[src/rtl/scalar_sel_arb_pkg.sv]
// Shared definitions for the scalar select/arbiter: mode encodings, default sizes,
// and the modular wrap helper used by the round-robin search.
package scalar_sel_arb_pkg;

  typedef enum logic {
    MODE_DIRECT = 1'b0,
    MODE_RR     = 1'b1
  } mode_e;

  localparam int DEF_N  = 32;
  localparam int DEF_CH = 8;
  localparam int DEF_SW = 4;

  // Fold an index in [0, 2*ch) back into [0, ch).
  function automatic int wrap_idx(input int v, input int ch);
    return (v >= ch) ? (v - ch) : v;
  endfunction

endpackage

[src/rtl/scalar_sel_arb_rr_pick.sv]
// Round-robin priority search: first valid channel after ptr, wrapping CH-1 -> 0.
// Purely combinational; no backpressure of its own.
module rr_pick
  import scalar_sel_arb_pkg::*;
#(
  parameter int CH = DEF_CH,
  parameter int SW = DEF_SW
) (
  input  logic [CH-1:0] in_valid,
  input  logic [SW-1:0] ptr,
  output logic [SW-1:0] grant,
  output logic          found
);

  localparam int IW = $clog2(CH);

  logic [2*CH-1:0] dbl;
  logic [CH-1:0]   rot;

  // Bit j of rot is channel (ptr+1+j) mod CH; shifting the doubled vector does the wrap.
  assign dbl = {in_valid, in_valid};
  assign rot = CH'(dbl >> (ptr + SW'(1)));

  always_comb begin
    found = 1'b0;
    grant = '0;
    for (int j = 0; j < CH; j++) begin
      if (!found && rot[j[IW-1:0]]) begin
        found = 1'b1;
        grant = SW'(wrap_idx(int'(ptr) + 1 + j, CH));
      end
    end
  end

endmodule

[src/rtl/scalar_sel_arb.sv]
// Channel selector/arbiter: direct select or round-robin into one output register.
// Latency 1 cycle grant->out_valid; grants only when the register is empty or draining.
module scalar_sel_arb
  import scalar_sel_arb_pkg::*;
#(
  parameter int N  = DEF_N,
  parameter int CH = DEF_CH,
  parameter int SW = DEF_SW
) (
  input  logic            clk,
  input  logic            rst_n,
  input  logic            mode,
  input  logic [SW-1:0]   sel,
  input  logic [CH-1:0]   in_valid,
  input  logic [CH*N-1:0] in_data,
  output logic [CH-1:0]   in_ready,
  output logic            out_valid,
  output logic [N-1:0]    out_data,
  output logic [SW-1:0]   out_ch,
  input  logic            out_ready,
  input  logic            err_clr,
  output logic            sel_err
);

  localparam int IW = $clog2(CH);

  logic [N-1:0]  ch_dat [CH];
  logic [SW-1:0] ptr;
  logic [SW-1:0] rr_idx;
  logic          rr_found;
  logic          mode_rr;
  logic          can_load;
  logic          sel_bad;
  logic          dir_hit;
  logic [SW-1:0] gnt_idx;
  logic          gnt_vld;
  logic [N-1:0]  gnt_dat;

  for (genvar g = 0; g < CH; g++) begin : g_unpack
    assign ch_dat[g] = in_data[g*N +: N];
  end

  assign mode_rr  = (mode_e'(mode) == MODE_RR);
  assign can_load = !out_valid || out_ready;
  assign sel_bad  = (int'(sel) >= CH);

  rr_pick #(
    .CH (CH),
    .SW (SW)
  ) u_rr_pick (
    .in_valid (in_valid),
    .ptr      (ptr),
    .grant    (rr_idx),
    .found    (rr_found)
  );

  assign gnt_idx = mode_rr ? rr_idx : sel;

  // Index-compare muxes: an out-of-range index matches nothing and yields zero.
  always_comb begin
    dir_hit = 1'b0;
    gnt_dat = '0;
    for (int k = 0; k < CH; k++) begin
      if (sel == SW'(k))
        dir_hit = in_valid[k[IW-1:0]];
      if (gnt_idx == SW'(k))
        gnt_dat = ch_dat[k[IW-1:0]];
    end
  end

  assign gnt_vld  = rst_n && can_load && (mode_rr ? rr_found : (dir_hit && !sel_bad));
  assign in_ready = gnt_vld ? (CH'(1) << gnt_idx) : '0;

  always_ff @(posedge clk) begin
    if (!rst_n) begin
      out_valid <= 1'b0;
      out_data  <= '0;
      out_ch    <= '0;
      sel_err   <= 1'b0;
      ptr       <= SW'(CH - 1);
    end else begin
      // Empty register reads as zero so idle cycles never expose stale data.
      if (can_load) begin
        out_valid <= gnt_vld;
        out_data  <= gnt_vld ? gnt_dat : '0;
        out_ch    <= gnt_vld ? gnt_idx : '0;
      end
      // Only round-robin grants move the pointer, so direct traffic leaves the rotation intact.
      if (gnt_vld && mode_rr)
        ptr <= rr_idx;
      if (err_clr)
        sel_err <= 1'b0;
      else if (!mode_rr && sel_bad && (|in_valid))
        sel_err <= 1'b1;
    end
  end

endmodule

[config.mk]
export PLATFORM = asap7
export DESIGN_NAME = scalar_sel_arb
export DESIGN_NICKNAME = d
export VERILOG_FILES = /design/src/rtl/scalar_sel_arb_pkg.sv /design/src/rtl/scalar_sel_arb_rr_pick.sv /design/src/rtl/scalar_sel_arb.sv
export SDC_FILE = /design/constraint.sdc
export NUM_CORES = 1
export LEC_CHECK = 0
export ABC_AREA = 1
export BUFFER_PORTS_ARGS = -buffer_cell BUFx4_ASAP7_75t_R
export CAP_MARGIN = 20
export CORE_ASPECT_RATIO = 1.5
export CORE_MARGIN = 2.5
export CORE_UTILIZATION = 45
export CORNER = TC
export CTS_BUF_LIST = BUFx4_ASAP7_75t_R
export DETAILED_ROUTE_END_ITERATION = 10
export PLACE_DENSITY = 0.76
export SKIP_LAST_GASP = 1
export SLEW_MARGIN = 40
export SYNTH_ARGS = -nofsm -noshare
export SYNTH_HDL_FRONTEND = slang
export SYNTH_SLANG_ARGS = --single-unit
[constraint.sdc]
# times in ps, capacitances in fF
create_clock -name clk -period 1300 [get_ports clk]
set_input_delay 65 -clock clk [delete_from_list [all_inputs] [get_ports clk]]
set_output_delay 65 -clock clk [all_outputs]
set_load 2 [all_outputs]
==> results of run 1 <==
worst min-delay path, delay by kind of cell:
family | cells | cell delay [ps]
AO/OA/AOI/OAI | 2 | 21
buffers and inverters | 1 | 22
layout make-up:
class,count,area share [%]
Clock buffer,5,0.3898
Multi-Input combinational cell,634,54.95
Clock inverter,3,0.1894
Sequential cell,42,9.367
Inverter,153,5.257
Timing Repair Buffer,333,26.95
Tap cell,130,2.896
sequential cells by signal (all words and copies together) (netlist names):
register   cells
sel_err        1
out_data      32
ptr            4
out_ch         4
out_valid      1
cells in the mapped netlist, drive strengths merged, types with 2 or more instances:
| cell | n | share of area [%] |
|---|---|---|
| XNOR2 | 2 | 0.33 |
| NAND2 | 151 | 14 |
| BUF | 51 | 5.0 |
| OR4 | 2 | 0.21 |
| OR3 | 10 | 0.91 |
| NOR2 | 64 | 6.1 |
| AO22 | 8 | 1.1 |
| NOR3 | 44 | 7.5 |
| AND3 | 11 | 1.0 |
| DFFHQN | 42 | 13 |
| INV | 153 | 7.2 |
| AO21 | 15 | 1.4 |
| XOR2 | 3 | 0.50 |
| NAND3 | 67 | 11 |
| AO221 | 2 | 0.30 |
| AND2 | 25 | 2.3 |
| OAI22 | 10 | 1.5 |
| AO32 | 4 | 0.49 |
| OA211 | 2 | 0.24 |
| OA21 | 21 | 2.2 |
| OAI21 | 113 | 14 |
| AOI21 | 79 | 9.6 |
cell families (layout without fill, tap and decap cells):
logic type	count (synthesis)	after routing
simple gates	374	374
compound gates	255	255
buf+inv	204	494
flops	42	42
xor+xnor	5	5
layout by cell type (no fill, tap or decap), drive strengths merged, types with 4 or more instances in the layout:
master  instances
BUF           338
INV           156
NAND2         151
OAI21         113
AOI21          79
NAND3          67
NOR2           64
NOR3           44
DFFHQN         42
AND2           25
OA21           21
AO21           15
AND3           11
OR3            10
OAI22          10
AO22            8
AO32            4
through the flow:
step / worst slack, ps / hold WS [ps]
floorplan: 729.6 / 70.92
global placement: 378.5 / 62.61
detailed placement: 466.3 / 63.09
CTS: 422.4 / 31.48
global route: 387.5 / 29.70
finish: 414.1 / 31.24
power by group through the flow:
stage	combinational [mW]	sequential (mW)	clock, mW
2_1_floorplan	0.140	0.0500	0
3_3_place_gp	0.181	0.0511	0
3_5_place_dp	0.183	0.0512	0
4_1_cts	0.184	0.0494	0.0234
5_1_grt	0.193	0.0497	0.0243
6_report	0.186	0.0495	0.0231
layer usage:
| metal | wire length, microns | vias to the layer above |
|---|---|---|
| M1 | - | 3435 |
| M2 | 1088 | 4642 |
| M3 | 1754 | 661 |
| M4 | 741 | 178 |
| M5 | 246 | 2 |
| M6 | 0 | 0 |
| M7 | 0 | - |
worst max-delay path by stage:
stage / to / start / slack, ps / cells after the start
floorplan: in_ready[4] / ptr[0] / 730 / 16
global placement: out_data[16] / ptr[0] / 378 / 16
detailed placement: out_data[3] / ptr[0] / 466 / 16
CTS: in_ready[3] / ptr[0] / 422 / 17
global route: in_ready[0] / ptr[0] / 388 / 18
finish: in_ready[0] / ptr[0] / 414 / 18
==> run metrics, run 1 <==
Seq/Total Area, Yosys=12.78%; dpl hpwl=3.290 mm; initial detailed-routing violation count=133; RD Place Congestion=0.6147; Combinational Power Share=72.0%; Clk Latency, worst-skew pair=60 ps; placed insts=1286; Slew @ Worst Pin=173.0 ps; Post-Syn Instances=880; flop and latch count out of synthesis=42; GR M4 Demand/Resource=9.588%; synth unique cells=34; CTS Hold Bufs=0; Die Y=22.87 microns; post-layout util=63.07%; share of cells above drive strength 1=35.47%; clock share of power=8.9%; FF-to-FF Start=ptr[0]; Post-Synthesis Cell Area=95.85 sq um; TritonCTS Buffers=5; Post-DRT Antenna Nets=0; initial core utilization=46.18%; M3 Usage GRT=23.18%; setup bufs post-CTS=0; CTS tree=done; Critical Path RT=1235 ps; worst path bufs/invs=5; largest family of logic cells by synthesized area=simple AND/OR/NAND/NOR gates; CTS root buf=BUFx4; sequential power share=19.1%; vias post-DR=8918; final net count=1442; kind of end point of the critical path=output port; I/O Buffers=318; Fillers=1216; R2R cell count=19; area of the multi-input gates=71.92 sq um; Slew headroom=45.94%; top cell family by delay on the critical path=simple AND/OR/NAND/NOR gates; worst hold path depth=3; final hold vios=0; P_sw=0.1287 mW; Peak VDD IR=0.5460 mV; I/O Pins=319; worst hold path class=in2reg; internal power=0.1302 mW; GR peak layer=M3; Power Total=0.2590 mW; CTS max path bufs=2; grt M2 use=19.24%; min cycle time layout=885.9 ps; Crit Path Max Fanout=24; Seq. cell area=12.26 sq um; critical path cell sequence=NOR2x2 -> XOR2x2 -> INVx2 -> OAI21x1 -> NAND2x2 -> INVx2 -> NAND3x1 -> NOR3x1 -> AOI21x1 -> NOR2x1 -> NAND3x1 -> AOI21x1 -> NAND2x2 -> NOR2x1 -> BUFx6f -> BUFx6f -> AND2x2 -> BUFx4; arrival time worst endpoint=821 ps; final worst path period share=68.15%; simple logic cell fraction of the synthesized area=43.43%; RSZ-0062 raised after global routing=no; Post-DP Area=128.8 sq um; Leak=122.9 nW; detailed-route wire length per cell=2.947 microns; Post-Layout Cell Count=1300; first-pass GRT wire length=5.346 mm; DRC Markers=0; clock sink total=42; outcome=finished clean; vias in the first global route=8133; hold path start=in_data[248]; Syn. warnings=1; Via density=6.860; final non-filler cell area=130.9 sq um; setup tns final=0 ps; Startpoint Class=flop; syn avg cell area=0.1089 sq um; fin. max-slew vios=0; compound-cell area share of the yosys netlist=30.77%; Initial DRT Pass Iterations=4; final wirelength=3.831 mm; Setup Skew=5.603 ps; ys async rst share=0%; worst reg-to-reg setup slack=517 ps; RR Endpoint=out_data[9]; Area Overhead vs Synth=36.57%; Antenna diodes=0; Net Count, Synth=1153; core area=207.5 sq um; Crit path largest cell delay=113 ps; Setup Crit Path Kind=reg2out; GRT Total Usage=11.50%; P per Cell Area=1978 nW/um^2; xor and xnor fraction of the mapped netlist area=0.8366%; Die Width=16.92 microns; MaxCap Viol Count=0; Main synth FF type=DFFHQNx1; H-tree depth=2; GRT Residual Overflow=0; post-synthesis adder-cell area fraction=0%; WHS Endpoint=out_data[24]; largest net degree at the start of global routing=48; die footprint=386.9 sq um; clock-pin transition on the worst setup and hold timing paths=30 ps; Row Count=65; Setup Viol. Count Final=0; fmax=1129 MHz; sw frac=49.68%; slowest CP cell=DFFHQNx2; post_cts resized=0
(Power assumes the default switching activity.)
==> run 2: changes to the inputs <==
- PLACE_DENSITY: 0.76 -> 0.79
- clock period: 1300 -> 800 ps (I/O delays scaled with it)
==> run metrics, run 2 (synthesized netlist as in run 1, its figures left out) <==
min cycle time layout=769.5 ps; detailed-route wire length per cell=2.954 microns; Setup Crit Path Kind=reg2out; Die Y=22.87 microns; Power Total=0.4204 mW; CTS Hold Bufs=0; Slew @ Worst Pin=159.3 ps; vias in the first global route=8255; Via density=6.939; Setup Skew=5.660 ps; dpl hpwl=3.316 mm; sw frac=49.83%; initial core utilization=46.18%; critical path cell sequence=BUFx3 -> INVx4 -> AND2x2 -> NOR2x1 -> NOR2x1 -> AO21x1 -> AOI22x1 -> INVx1 -> NAND3x1 -> NOR2x1 -> AOI21x1 -> INVx1 -> NOR2x1 -> AOI21x1 -> OAI21x1 -> NOR2x2 -> BUFx4 -> AND2x2 -> BUFx4; FF-to-FF Start=ptr[0]; Critical Path RT=760 ps; first-pass GRT wire length=5.426 mm; Post-DRT Antenna Nets=0; Crit path largest cell delay=84 ps; final net count=1446; internal power=0.2108 mW; arrival time worst endpoint=729 ps; I/O Buffers=318; Fillers=1144; Slew headroom=50.20%; worst path bufs/invs=6; die footprint=386.9 sq um; H-tree depth=2; Top reg by flops=out_data; top flop regs=out_data x32, out_ch x4, ptr x4; top cell family by delay on the critical path=simple AND/OR/NAND/NOR gates; GRT Total Usage=11.64%; P per Cell Area=3224 nW/um^2; CTS tree=done; clock sink total=42; core area=207.5 sq um; Antenna diodes=0; final wirelength=3.852 mm; TritonCTS Buffers=5; kind of end point of the critical path=output port; worst hold path class=in2reg; initial detailed-routing violation count=140; Leak=121.1 nW; Area Overhead vs Synth=36.05%; Post-Layout Cell Count=1304; most frequent cells in the layout=BUFx4, NAND2x1, INVx1; Largest register FFs=32; clock-pin transition on the worst setup and hold timing paths=33 ps; MaxCap Viol Count=0; sequential power share=18.9%; largest net degree at the start of global routing=35; Seq. cell area=12.26 sq um; vias post-DR=9048; commonest non-fill, non-tap cell in the layout=BUFx4; hold path start=in_data[228]; slowest CP cell=DFFHQNx1; Row Count=65; area of the multi-input gates=72.13 sq um; fin. max-slew vios=0; Setup Viol. Count Final=0; Combinational Power Share=72.1%; Crit Path Max Fanout=33; fmax=1300 MHz; RSZ-0062 raised after global routing=no; worst setup margin=30.51 ps; CTS max path bufs=2; Startpoint Class=flop; clock share of power=9.0%; final hold vios=0; dpl ws=32.47 ps; GRT Residual Overflow=0; CTS root buf=BUFx4; DRC Markers=0; Initial DRT Pass Iterations=5; Clk Latency, worst-skew pair=61 ps; Die Width=16.92 microns; RD Place Congestion=0.6300; share of cells above drive strength 1=35.52%; final worst path period share=96.19%; setup tns final=0 ps; Worst setup startpoint=ptr[0]; P_sw=0.2095 mW; Peak VDD IR=0.7950 mV; outcome=finished clean; placed insts=1292; I/O Pins=319; worst hold slack=4.708 ps; CP dominant cell by count=NOR2x1
-- run 2: worst register-to-register path: cells and delay by family, from the launching register on --
family | cells | stage delay [ps]
and+or+nand+nor | 5 | 193
DFF | 1 | 84
buffers and inverters | 4 | 159
AOI/OAI and AO/OA | 10 | 281
-- run 2: final cells by class --
cell class                 count  share of cell area, %
sequential                    42                  9.403
tap                          130                  2.907
inverter                     153                  5.266
timing repair buffer         336                  26.53
multi-input combinational    635                  55.31
clock inverter                 3                 0.1901
clock buffer                   5                 0.3913
-- run 2: per-layer routing --
metal | wire [microns] | global-route usage [%] | vias to the layer above | part of all wire, %
M7 | 0 | 0 | - | 0
M2 | 1100 | 20.70 | 4708 | 29
M4 | 737 | 8.201 | 172 | 19
M3 | 1772 | 23.63 | 718 | 46
M6 | 0 | 0 | 0 | 0
M1 | - | - | 3444 | -
M5 | 242 | 4.273 | 6 | 6.3
-- run 2: path summary, 6_finish.rpt --
kind             endpoint  slack (ps)  cells after the start
max reg2reg  out_data[20]          68                     19
max           in_ready[7]          31                     19
min reg2reg     out_ch[1]          62                      2
min           out_data[4]           5                      3
-- run 2: per-stage QoR --
stage               util [%]  cell area, sq um
floorplan                  -             95.85
global placement       61.71             128.1
detailed placement     62.23             129.2
CTS                    62.76             130.3
global route           62.83             130.4
finish                 62.83             130.4
-- run 2: power by group through the flow --
stage / clock network (mW) / logic [mW] / registers, mW
2_1_floorplan: 0 / 0.227 / 0.0812
3_3_place_gp: 0 / 0.294 / 0.0823
3_5_place_dp: 0 / 0.299 / 0.0824
4_1_cts: 0.0378 / 0.302 / 0.0796
5_1_grt: 0.0398 / 0.315 / 0.0799
6_report: 0.0379 / 0.303 / 0.0795
-- run 2: repair_timing --
action	CTS	global route
pin swaps	2	0
resized for setup	0	4
gates cloned	1	0
endpoints found under the setup margin	2	9
setup buffers	3	0
==> run 3: changes to the inputs <==
- CORE_UTILIZATION: 45 -> 40
- PLACE_DENSITY: 0.79 -> 0.71
==> run metrics, run 3 (synthesized netlist as in run 1, its figures left out) <==
CTS tree=done; Area Overhead vs Synth=35.90%; Slew headroom=45.23%; worst hold slack=9.605 ps; final hold vios=0; die footprint=422.6 sq um; Power Total=0.4169 mW; top flop regs=out_data x32, out_ch x4, ptr x4; vias in the first global route=8239; GR peak layer=M2; RD Place Congestion=0.6194; detailed-route wire length per cell=2.894 microns; Post-Layout Cell Count=1313; clock-pin transition on the worst setup and hold timing paths=27 ps; worst hold path class=in2reg; TritonCTS Buffers=5; outcome=finished clean; dpl hpwl=3.280 mm; final wirelength=3.800 mm; vias post-DR=8934; final worst path period share=95.74%; final net count=1447; Peak VDD IR=0.9980 mV; Antenna diodes=0; I/O Pins=319; grt M2 use=20.20%; setup tns final=0 ps; worst setup margin=34.07 ps; Via density=6.804; placed insts=1300; Top reg by flops=out_data; CTS root buf=BUFx4; initial detailed-routing violation count=110; Largest register FFs=32; CTS max path bufs=2; MaxCap Viol Count=0; Die Width=17.64 microns; Initial DRT Pass Iterations=3; DRC Markers=0; post-layout util=55.57%; GR M4 Demand/Resource=6.812%; commonest non-fill, non-tap cell in the layout=BUFx4; GRT Total Usage=10.43%; RSZ-0062 raised after global routing=no; Critical Path RT=760 ps; Post-DP Area=129.1 sq um; Clk Latency, worst-skew pair=58 ps; critical path cell sequence=BUFx3 -> INVx4 -> NAND2x1 -> OAI21x1 -> NAND2x1 -> OA21x2 -> AOI21x1 -> NAND3x2 -> NOR2x2 -> AOI21x1 -> INVx1 -> OAI21x1 -> OAI21x1 -> AOI21x1 -> BUFx3 -> AND2x2 -> AND2x2 -> BUFx4; share of cells above drive strength 1=35.49%; most frequent cells in the layout=BUFx4, NAND2x1, INVx1; initial core utilization=40.89%; GRT Residual Overflow=0; Startpoint Class=flop; Setup Crit Path Kind=reg2out; clock sink total=42; largest net degree at the start of global routing=33; fmax=1306 MHz; Post-DRT Antenna Nets=0; min cycle time layout=765.9 ps; kind of end point of the critical path=output port; Crit path largest cell delay=78 ps; fin. max-slew vios=0; Row Count=69; Crit Path Max Fanout=24; dpl ws=59.21 ps; first-pass GRT wire length=5.321 mm; Die Y=23.96 microns; M3 Usage GRT=19.94%; Slew @ Worst Pin=175.3 ps; P per Cell Area=3200 nW/um^2; H-tree depth=2; Leak=120.1 nW; final non-filler cell area=130.3 sq um; arrival time worst endpoint=726 ps; I/O Buffers=318; core area=234.4 sq um; slowest CP cell=DFFHQNx1; Setup Skew=4.318 ps; Setup Viol. Count Final=0
## run 3: cell types whose count changed in the layout (fill, tap and decap cells not counted), sizes merged
cell | previous run | this run
BUF | 341 | 343
INV | 156 | 155
## run 3: where the power goes
group	internal (mW)	total (mW)	switching, mW	leakage (nW)
registers	0.0762	0.0795	0.00328	9.32
logic	0.120	0.302	0.182	110
clock network	0.0142	0.0353	0.0211	0.819
total	0.210	0.417	0.206	120
## run 3: timing repair
| item | CTS | global route |
|---|---|---|
| setup buffers | 0 | 4 |
| pin swaps | 1 | 2 |
| endpoints found under the setup margin | 1 | 3 |
| hold buffers | 0 | 0 |
| gates resized for setup | 0 | 0 |
| cloned | 1 | 0 |
## run 3: layout make-up
class	instances	area (sq um)
Inverter	153	6.867
Fill cell	1326	104.1
Sequential cell	42	12.25
Timing Repair Buffer	337	34.38
Clock inverter	2	0.1166
Clock buffer	6	0.6124
Tap cell	138	4.024
Multi-Input combinational cell	635	72.01
## run 3: critical path, delay by kind of cell (launching register included)
family | cells | cell delay (ps)
buffers and inverters | 5 | 152
AO/OA/AOI/OAI | 7 | 171
flip-flops | 1 | 78
AND/OR/NAND/NOR | 6 | 246
## run 3: worst paths after layout
path                            slack, ps  cells after the start      endpoint         start
worst max register to register         58                     20  out_data[31]        ptr[0]
worst min-delay path                   10                      3  out_data[18]  in_data[242]
worst max-delay path                   34                     18   in_ready[6]        ptr[0]
worst min register to register         63                      2     out_ch[1]     out_ch[1]
## run 3: metal layers
| layer | routed length (microns) | vias to the layer above |
|---|---|---|
| M4 | 705 | 133 |
| M7 | 0 | - |
| M6 | 0 | 0 |
| M1 | - | 3446 |
| M3 | 1672 | 670 |
| M2 | 1177 | 4685 |
| M5 | 244 | 0 |
